### config.mk
export PLATFORM = asap7
export DESIGN_NAME = loop_interface_merge_trx_a
export DESIGN_NICKNAME = d
export VERILOG_FILES = /design/src/rtl/loop_interface_pkg.sv /design/src/rtl/loop_sat_counter.sv /design/src/rtl/loop_interface_merge_trx_a.sv
export SDC_FILE = /design/constraint.sdc
export NUM_CORES = 1
export LEC_CHECK = 0
export BUFFER_PORTS_ARGS = -buffer_cell BUFx2_ASAP7_75t_R
export CAP_MARGIN = 20
export CORE_ASPECT_RATIO = 0.75
export CORE_MARGIN = 2
export CORE_UTILIZATION = 55
export CORNER = TC
export CTS_CLUSTER_DIAMETER = 10
export CTS_CLUSTER_SIZE = 20
export DETAILED_ROUTE_END_ITERATION = 8
export GPL_TIMING_DRIVEN = 0
export PLACE_DENSITY = 0.81
export SLEW_MARGIN = 20
export SYNTH_ARGS = -nofsm -noshare
export SYNTH_HDL_FRONTEND = slang
export SYNTH_SLANG_ARGS = --single-unit
export TNS_END_PERCENT = 20
### constraint.sdc
# times in ps, capacitances in fF
create_clock -name i_clk -period 510 [get_ports i_clk]
set_input_delay 0 -clock i_clk [delete_from_list [all_inputs] [get_ports i_clk]]
set_output_delay 0 -clock i_clk [all_outputs]
set_load 5 [all_outputs]
### src/rtl/loop_interface_pkg.sv
// ---------------------------------------------------------------------------
// loop_interface_pkg
// Shared definitions for the transceiver loop-test interface. The TRX B
// splitter and the TRX A merger both use these constants, so they define the
// loop protocol itself.
//   - link/payload widths and the split point of a payload across two words
//   - one-hot state encoding of the TRX A merge FSM
//   - pad_nonzero(): detects a non-zero pad field in a second link word
// ---------------------------------------------------------------------------
package loop_interface_pkg;

  localparam int LOOP_PAYLOAD_W = 56;  // assembled payload width
  localparam int LOOP_LINK_W    = 34;  // transceiver link word width
  localparam int LOOP_SPLIT     = 22;  // payload bits carried by the second word
  localparam int LOOP_PAD_W     = 12;  // zero pad at the bottom of the second word

  // One-hot state bit positions; the FIFO pop strobe is decoded straight
  // from the two READ bits.
  localparam int ST_IDLE_BIT        = 0;
  localparam int ST_READ_PART_1_BIT = 1;
  localparam int ST_WAIT_PART_2_BIT = 2;
  localparam int ST_READ_PART_2_BIT = 3;
  localparam int ST_WAIT_READY_BIT  = 4;
  localparam int ST_WRITE_BIT       = 5;

  typedef enum logic [5:0] {
    S_IDLE        = 6'(1 << ST_IDLE_BIT),
    S_READ_PART_1 = 6'(1 << ST_READ_PART_1_BIT),
    S_WAIT_PART_2 = 6'(1 << ST_WAIT_PART_2_BIT),
    S_READ_PART_2 = 6'(1 << ST_READ_PART_2_BIT),
    S_WAIT_READY  = 6'(1 << ST_WAIT_READY_BIT),
    S_WRITE       = 6'(1 << ST_WRITE_BIT)
  } merge_state_e;

  function automatic logic pad_nonzero(input logic [LOOP_PAD_W-1:0] pad);
    return |pad;
  endfunction

endpackage

### src/rtl/loop_sat_counter.sv
// ---------------------------------------------------------------------------
// loop_sat_counter
// Event counter for the loop test. Counts inc_i pulses; at all-ones it either
// wraps to zero (SATURATE=0) or holds (SATURATE=1).
//   clk_i  : clock
//   rst_i  : asynchronous active-high reset, clears the count
//   inc_i  : count enable, one increment per cycle high
//   cnt_o  : current count
// ---------------------------------------------------------------------------
module loop_sat_counter #(
  parameter int WIDTH    = 8,
  parameter bit SATURATE = 1'b0
) (
  input  logic             clk_i,
  input  logic             rst_i,
  input  logic             inc_i,
  output logic [WIDTH-1:0] cnt_o
);

  logic [WIDTH-1:0] cnt_q;
  logic [WIDTH-1:0] cnt_d;

  always_comb begin
    cnt_d = cnt_q;
    if (inc_i && !(SATURATE && (&cnt_q))) begin
      cnt_d = cnt_q + 1'b1;
    end
  end

  always_ff @(posedge clk_i or posedge rst_i) begin
    if (rst_i) begin
      cnt_q <= '0;
    end else begin
      cnt_q <= cnt_d;
    end
  end

  assign cnt_o = cnt_q;

endmodule

### src/rtl/loop_interface_merge_trx_a.sv
// ---------------------------------------------------------------------------
// loop_interface_merge_trx_a
// Loop-test receive handler for transceiver A. Pops pairs of 34-bit link
// words from a first-word-fall-through FIFO and merges each pair into one
// 56-bit word: the first word is payload[55:22], the second is
// {payload[21:0], 12'h000}. A non-zero pad flags an error but the word is
// still delivered. Word and error counters support the loop test.
//   i_clk, i_arst : clock, asynchronous active-high reset
//   i_trx_valid   : FIFO not empty
//   i_trx         : FIFO head word
//   o_trx_rd      : FIFO pop strobe (one cycle per word)
//   i_data_rdy    : consumer ready, sampled only while waiting to write
//   o_data        : assembled word, held until the next pair completes
//   o_data_wr     : registered one-cycle write strobe
//   o_err_pad     : one-cycle pulse when the second word had a non-zero pad
//   o_word_cnt    : words written, wrapping
//   o_err_cnt     : pad errors, saturating at 255
// ---------------------------------------------------------------------------
module loop_interface_merge_trx_a
  import loop_interface_pkg::*;
(
  input  logic                      i_clk,
  input  logic                      i_arst,
  input  logic                      i_trx_valid,
  input  logic [LOOP_LINK_W-1:0]    i_trx,
  output logic                      o_trx_rd,
  input  logic                      i_data_rdy,
  output logic [LOOP_PAYLOAD_W-1:0] o_data,
  output logic                      o_data_wr,
  output logic                      o_err_pad,
  output logic [15:0]               o_word_cnt,
  output logic [7:0]                o_err_cnt
);

  merge_state_e              state_q;
  merge_state_e              state_d;
  logic [LOOP_LINK_W-1:0]    hi_q;
  logic [LOOP_PAYLOAD_W-1:0] data_q;
  logic                      data_wr_q;
  logic                      err_pad_q;   // one-cycle pulse
  logic                      pad_err_q;   // held until the word is written
  logic                      pad_bad;
  logic                      word_inc;
  logic                      err_inc;

  assign pad_bad = pad_nonzero(i_trx[LOOP_PAD_W-1:0]);

  // NOTE: every variable assigned in an always_comb gets a default first, so
  // no path through the case statement can leave it unassigned and infer a latch.
  always_comb begin
    state_d = state_q;
    case (state_q)
      S_IDLE:        if (i_trx_valid) state_d = S_READ_PART_1;
      S_READ_PART_1: state_d = S_WAIT_PART_2;
      S_WAIT_PART_2: if (i_trx_valid) state_d = S_READ_PART_2;
      S_READ_PART_2: state_d = S_WAIT_READY;
      S_WAIT_READY:  if (i_data_rdy) state_d = S_WRITE;
      S_WRITE:       state_d = S_IDLE;
      default:       state_d = S_IDLE;  // recover from any non-one-hot value
    endcase
  end

  // NOTE: sequential state uses non-blocking assignments so every register
  // samples pre-edge values regardless of statement order.
  always_ff @(posedge i_clk or posedge i_arst) begin
    if (i_arst) begin
      state_q   <= S_IDLE;
      hi_q      <= '0;
      data_q    <= '0;
      data_wr_q <= 1'b0;
      err_pad_q <= 1'b0;
      pad_err_q <= 1'b0;
    end else begin
      state_q   <= state_d;
      // Registered from next state: high exactly while state_q == S_WRITE.
      data_wr_q <= (state_d == S_WRITE);
      err_pad_q <= (state_q == S_READ_PART_2) && pad_bad;
      if (state_q == S_READ_PART_1) begin
        hi_q <= i_trx;
      end
      if (state_q == S_READ_PART_2) begin
        // Pad bits are dropped; the payload is delivered even when they are bad.
        data_q    <= {hi_q, i_trx[LOOP_LINK_W-1 -: LOOP_SPLIT]};
        pad_err_q <= pad_bad;
      end
    end
  end

  // Decoded straight from state flops, so the pop strobe cannot glitch.
  assign o_trx_rd  = state_q[ST_READ_PART_1_BIT] | state_q[ST_READ_PART_2_BIT];
  assign o_data    = data_q;
  assign o_data_wr = data_wr_q;
  assign o_err_pad = err_pad_q;

  assign word_inc = (state_q == S_WRITE);
  assign err_inc  = word_inc & pad_err_q;

  loop_sat_counter #(
    .WIDTH    (16),
    .SATURATE (1'b0)
  ) u_word_cnt (
    .clk_i (i_clk),
    .rst_i (i_arst),
    .inc_i (word_inc),
    .cnt_o (o_word_cnt)
  );

  loop_sat_counter #(
    .WIDTH    (8),
    .SATURATE (1'b1)
  ) u_err_cnt (
    .clk_i (i_clk),
    .rst_i (i_arst),
    .inc_i (err_inc),
    .cnt_o (o_err_cnt)
  );

endmodule

==> flow_metrics.tcl <==
set metrics [dict create \
    grt.m4_usage_pct 4.22 \
    use_m2_pct 19.2 \
    portBuffers 120 \
    reg2regPathDepth 6 \
    area_growth_pct 41.6 \
    p_seq_share_pct 36.7 \
    fin_skew_ps 4.63 \
    grt_overflow 0 \
    cp-start-kind "flip-flop" \
    end_kind "flip-flop" \
    placement_rows 37 \
    ant_nets 0 \
    hold_buffers 151 \
    path_max_fanout 10 \
    leakage_nw 87.8 \
    rr_endpoint "hi_q[19]$_DFFE_PP0P_" \
    fin_setup_tns_ps 0 \
    p_switching_w 0.000322 \
    clk_pin_slew_ps 14 \
    synth_area_per_cell_um2 0.156 \
    cts_resized 0 \
    cts_setup_buffers 0 \
    power_density_nw_per_um2 8950 \
    design.core.area_um2 137 \
    clock-root-buffer "BUFx4" \
    gp_congestion 0.614 \
    p_clk_share_pct 28.6 \
    fin_ws_ps 204 \
    final.fill_count 589 \
    yosys_warnings 1 \
    power.internal_w 0.000676 \
    synth_area_um2 78.7 \
    p_comb_share_pct 34.7 \
    busiest_layer "M2" \
    post-place-ws_ps 210 \
    crit_type "flip-flop to flip-flop" \
    crit_end "hi_q[19]$_DFFE_PP0P_" \
    p_sw_share_pct 32.2 \
    period_share_pct 59.9 \
    totalWireLength_mm 1.89 \
    ir_worst_vdd_v 0.00309 \
    drive_gt1_share_pct 49.6 \
    min_period_ps 306 \
    drv_cap 0 \
    grt_first_pass_wirelength_mm 2.99 \
    critical_path_depth 6 \
    rsz0062_at_grt "false" \
    grt_pass1_vias 5826 \
    worst-path-buf-inv 3 \
    h-tree-depth 4 \
    dieArea_um2 256 \
    worstPathRequired_ps 572 \
    dr.pass1.iters 3 \
    final_hold_viol_count 0 \
    clock_latency_ps 83 \
    dpl.hpwl_mm 1.28 \
    finish.utilization_pct 81.3 \
    startpoint "o_data_wr$_DFF_PP0_" \
    cts_tree "built" \
    worst_slew_pin_slew_ps 209 \
    setup_viol 0 \
    diodes 0 \
    synth.distinct_cells 21 \
    yosysSeqAreaShare_pct 58.8 \
    drt_iter0_markers 131 \
    cts_made_buffers 17 \
    die_w_um 17.8 \
    regToRegStartpoint "o_data_wr$_DFF_PP0_" \
    fmax_mhz 3270 \
    die_y_um 14.4 \
    status "finished, final reports clean" \
    min_path_type "input port to flip-flop" \
    slew_violations 0 \
    crit_slowest_cell "DFFASRHQNx1" \
    drc_errors 0 \
    ys_ff_latch 122 \
    clockBufferDepth 2 \
    path_common_cell "BUFx2" \
    io_pins 121 \
    crit_chain "AND4x1 > NAND3x1 > BUFx2 > BUFx2 > OA21x2 > BUFx2" \
    whs_path_depth 6 \
    clock-sinks 122 \
    initial_core_util_pct 57.4 \
    relSlewSlack_pct 34.6 \
    cpPeakStageDelay_ps 79 \
    reg2reg_setup_slack_ps 204 \
    m3_usage_pct 18.0 \
    critical_path_arrival_ps 368 \
    viasPerCell 6.28 \
    nNetsFinal 954 \
    dr_total_vias 6293 \
    wl_per_cell_um 1.88 \
    grt.total_usage_pct 8.96 \
    syn_inst 503 \
    grt_max_degree 49 \
    critPathTopFamily "buffers and inverters" \
]
[cell usage after synthesis]
| master | number | area [um^2] |
|---|---|---|
| AND3x1 | 8 | 0.700 |
| NAND2x1 | 72 | 6.30 |
| DFFASRHQNx1 | 122 | 46.2 |
| OR2x2 | 24 | 2.10 |
| OAI21x1 | 1 | 0.117 |
| XNOR2x1 | 5 | 0.875 |
| NOR2x1 | 6 | 0.525 |
| OR3x1 | 8 | 0.700 |
| BUFx3 | 1 | 0.0875 |
| OA21x2 | 93 | 9.49 |
| AOI21x1 | 2 | 0.233 |
| NAND3x1 | 1 | 0.160 |
| AO21x1 | 3 | 0.262 |
| AND2x2 | 4 | 0.350 |
| INVx1 | 92 | 4.02 |
| OR5x1 | 11 | 1.28 |
| BUFx2 | 20 | 1.46 |
| AND4x1 | 6 | 0.612 |
| XNOR2x2 | 13 | 2.08 |
| TIEHIx1 | 1 | 0.0437 |
| OR4x1 | 10 | 1.02 |
[metal layers]
| layer | routed length [um] | up-vias | share of wire [%] |
|---|---|---|---|
| M6 | 0 | 0 | 0 |
| M5 | 65 | 0 | 3.4 |
| M3 | 932 | 511 | 49 |
| M7 | 0 | - | 0 |
| M4 | 257 | 90 | 14 |
| M1 | - | 2283 | - |
| M2 | 631 | 3409 | 33 |
[power groups by stage]
stage	registers, W	clock network [W]	logic, W
floorplan	0.000365	0	0.000218
global placement	0.000369	0	0.000269
detailed placement	0.000370	0	0.000275
CTS	0.000366	0.000286	0.000342
global route	0.000370	0.000296	0.000361
finish	0.000366	0.000285	0.000346
[per-stage QoR]
step	cell area [um^2]	hold slack [ps]	total power, W	std cells
after floorplan	84.0	5.16	0.000583	624
after global placement	94.9	25.4	0.000639	818
after detailed placement	95.7	26.5	0.000645	820
after CTS	111	5.76	0.000994	1002
after global routing	111	3.55	0.00103	1002
final	111	7.97	0.000998	1002
[placed cells by master, fill, tap and decap left out]
cell	count
BUFx10	18
OR4x1	10
OA21x2	93
BUFx16f	1
OAI21x1	1
OR5x1	11
BUFx4	1
AO21x1	3
AOI21x1	2
OR2x2	24
BUFx8	1
XNOR2x2	13
XNOR2x1	5
INVx1	91
BUFx2	301
BUFx24	1
INVx3	1
NOR2x1	6
DFFASRHQNx1	122
BUFx3	1
NAND2x1	72
AND4x1	6
OR3x1	8
AND3x1	8
NAND3x1	1
AND2x2	4
TIEHIx1	122
INVx4	1
[state kept, by name (all words and copies together), names as in the netlist]
register and cells:
u_err_cnt.cnt_o 8, o_err_pad 1, o_data_wr 1, hi_q 34
u_word_cnt.cnt_o 16, pad_err_q 1, state_q 5, o_data 56
[area by class of cell]
| class | count | area (um^2) | share of cell area [%] |
|---|---|---|---|
| Buffer | 21 | 1.55 | 1.39 |
| Timing Repair Buffer | 273 | 20.5 | 18.4 |
| Tap cell | 74 | 2.16 | 1.94 |
| Inverter | 92 | 4.07 | 3.65 |
| Tie cell | 122 | 5.34 | 4.79 |
| Sequential cell | 122 | 46.2 | 41.5 |
| Clock inverter | 1 | 0.0729 | 0.0654 |
| Multi-Input combinational cell | 267 | 26.8 | 24.1 |
| Clock buffer | 30 | 4.68 | 4.20 |
[worst min-delay path by stage]
stage | slack [ps] | startpoint | to
4_1_cts | 6 | i_arst | hi_q[1]$_DFFE_PP0P_
3_5_place_dp | 26 | i_data_rdy | o_data_wr$_DFF_PP0_
2_1_floorplan | 5 | i_trx_valid | state_q[1]$_DFF_PP0_
3_3_place_gp | 25 | i_data_rdy | o_data_wr$_DFF_PP0_
6_report | 8 | i_trx[15] | o_data[3]$_DFFE_PP0P_
5_1_grt | 4 | i_trx[15] | o_data[3]$_DFFE_PP0P_
[worst register-to-register path: stages (launching register included)]
cell         delay (ps)
DFFASRHQNx1          79
AND4x1               33
NAND3x1              32
BUFx2                47
BUFx2                45
OA21x2               31
BUFx2                18
[logic make-up after synthesis]
logic type	share of synthesized area (%)
and+or+nand+nor	17.5
DFF	58.8
buffers and inverters	7.08
AOI/OAI and AO/OA	12.8
xor gates and xnor gates	3.76
other	0.0556
Power figures use the tool's default switching activity.
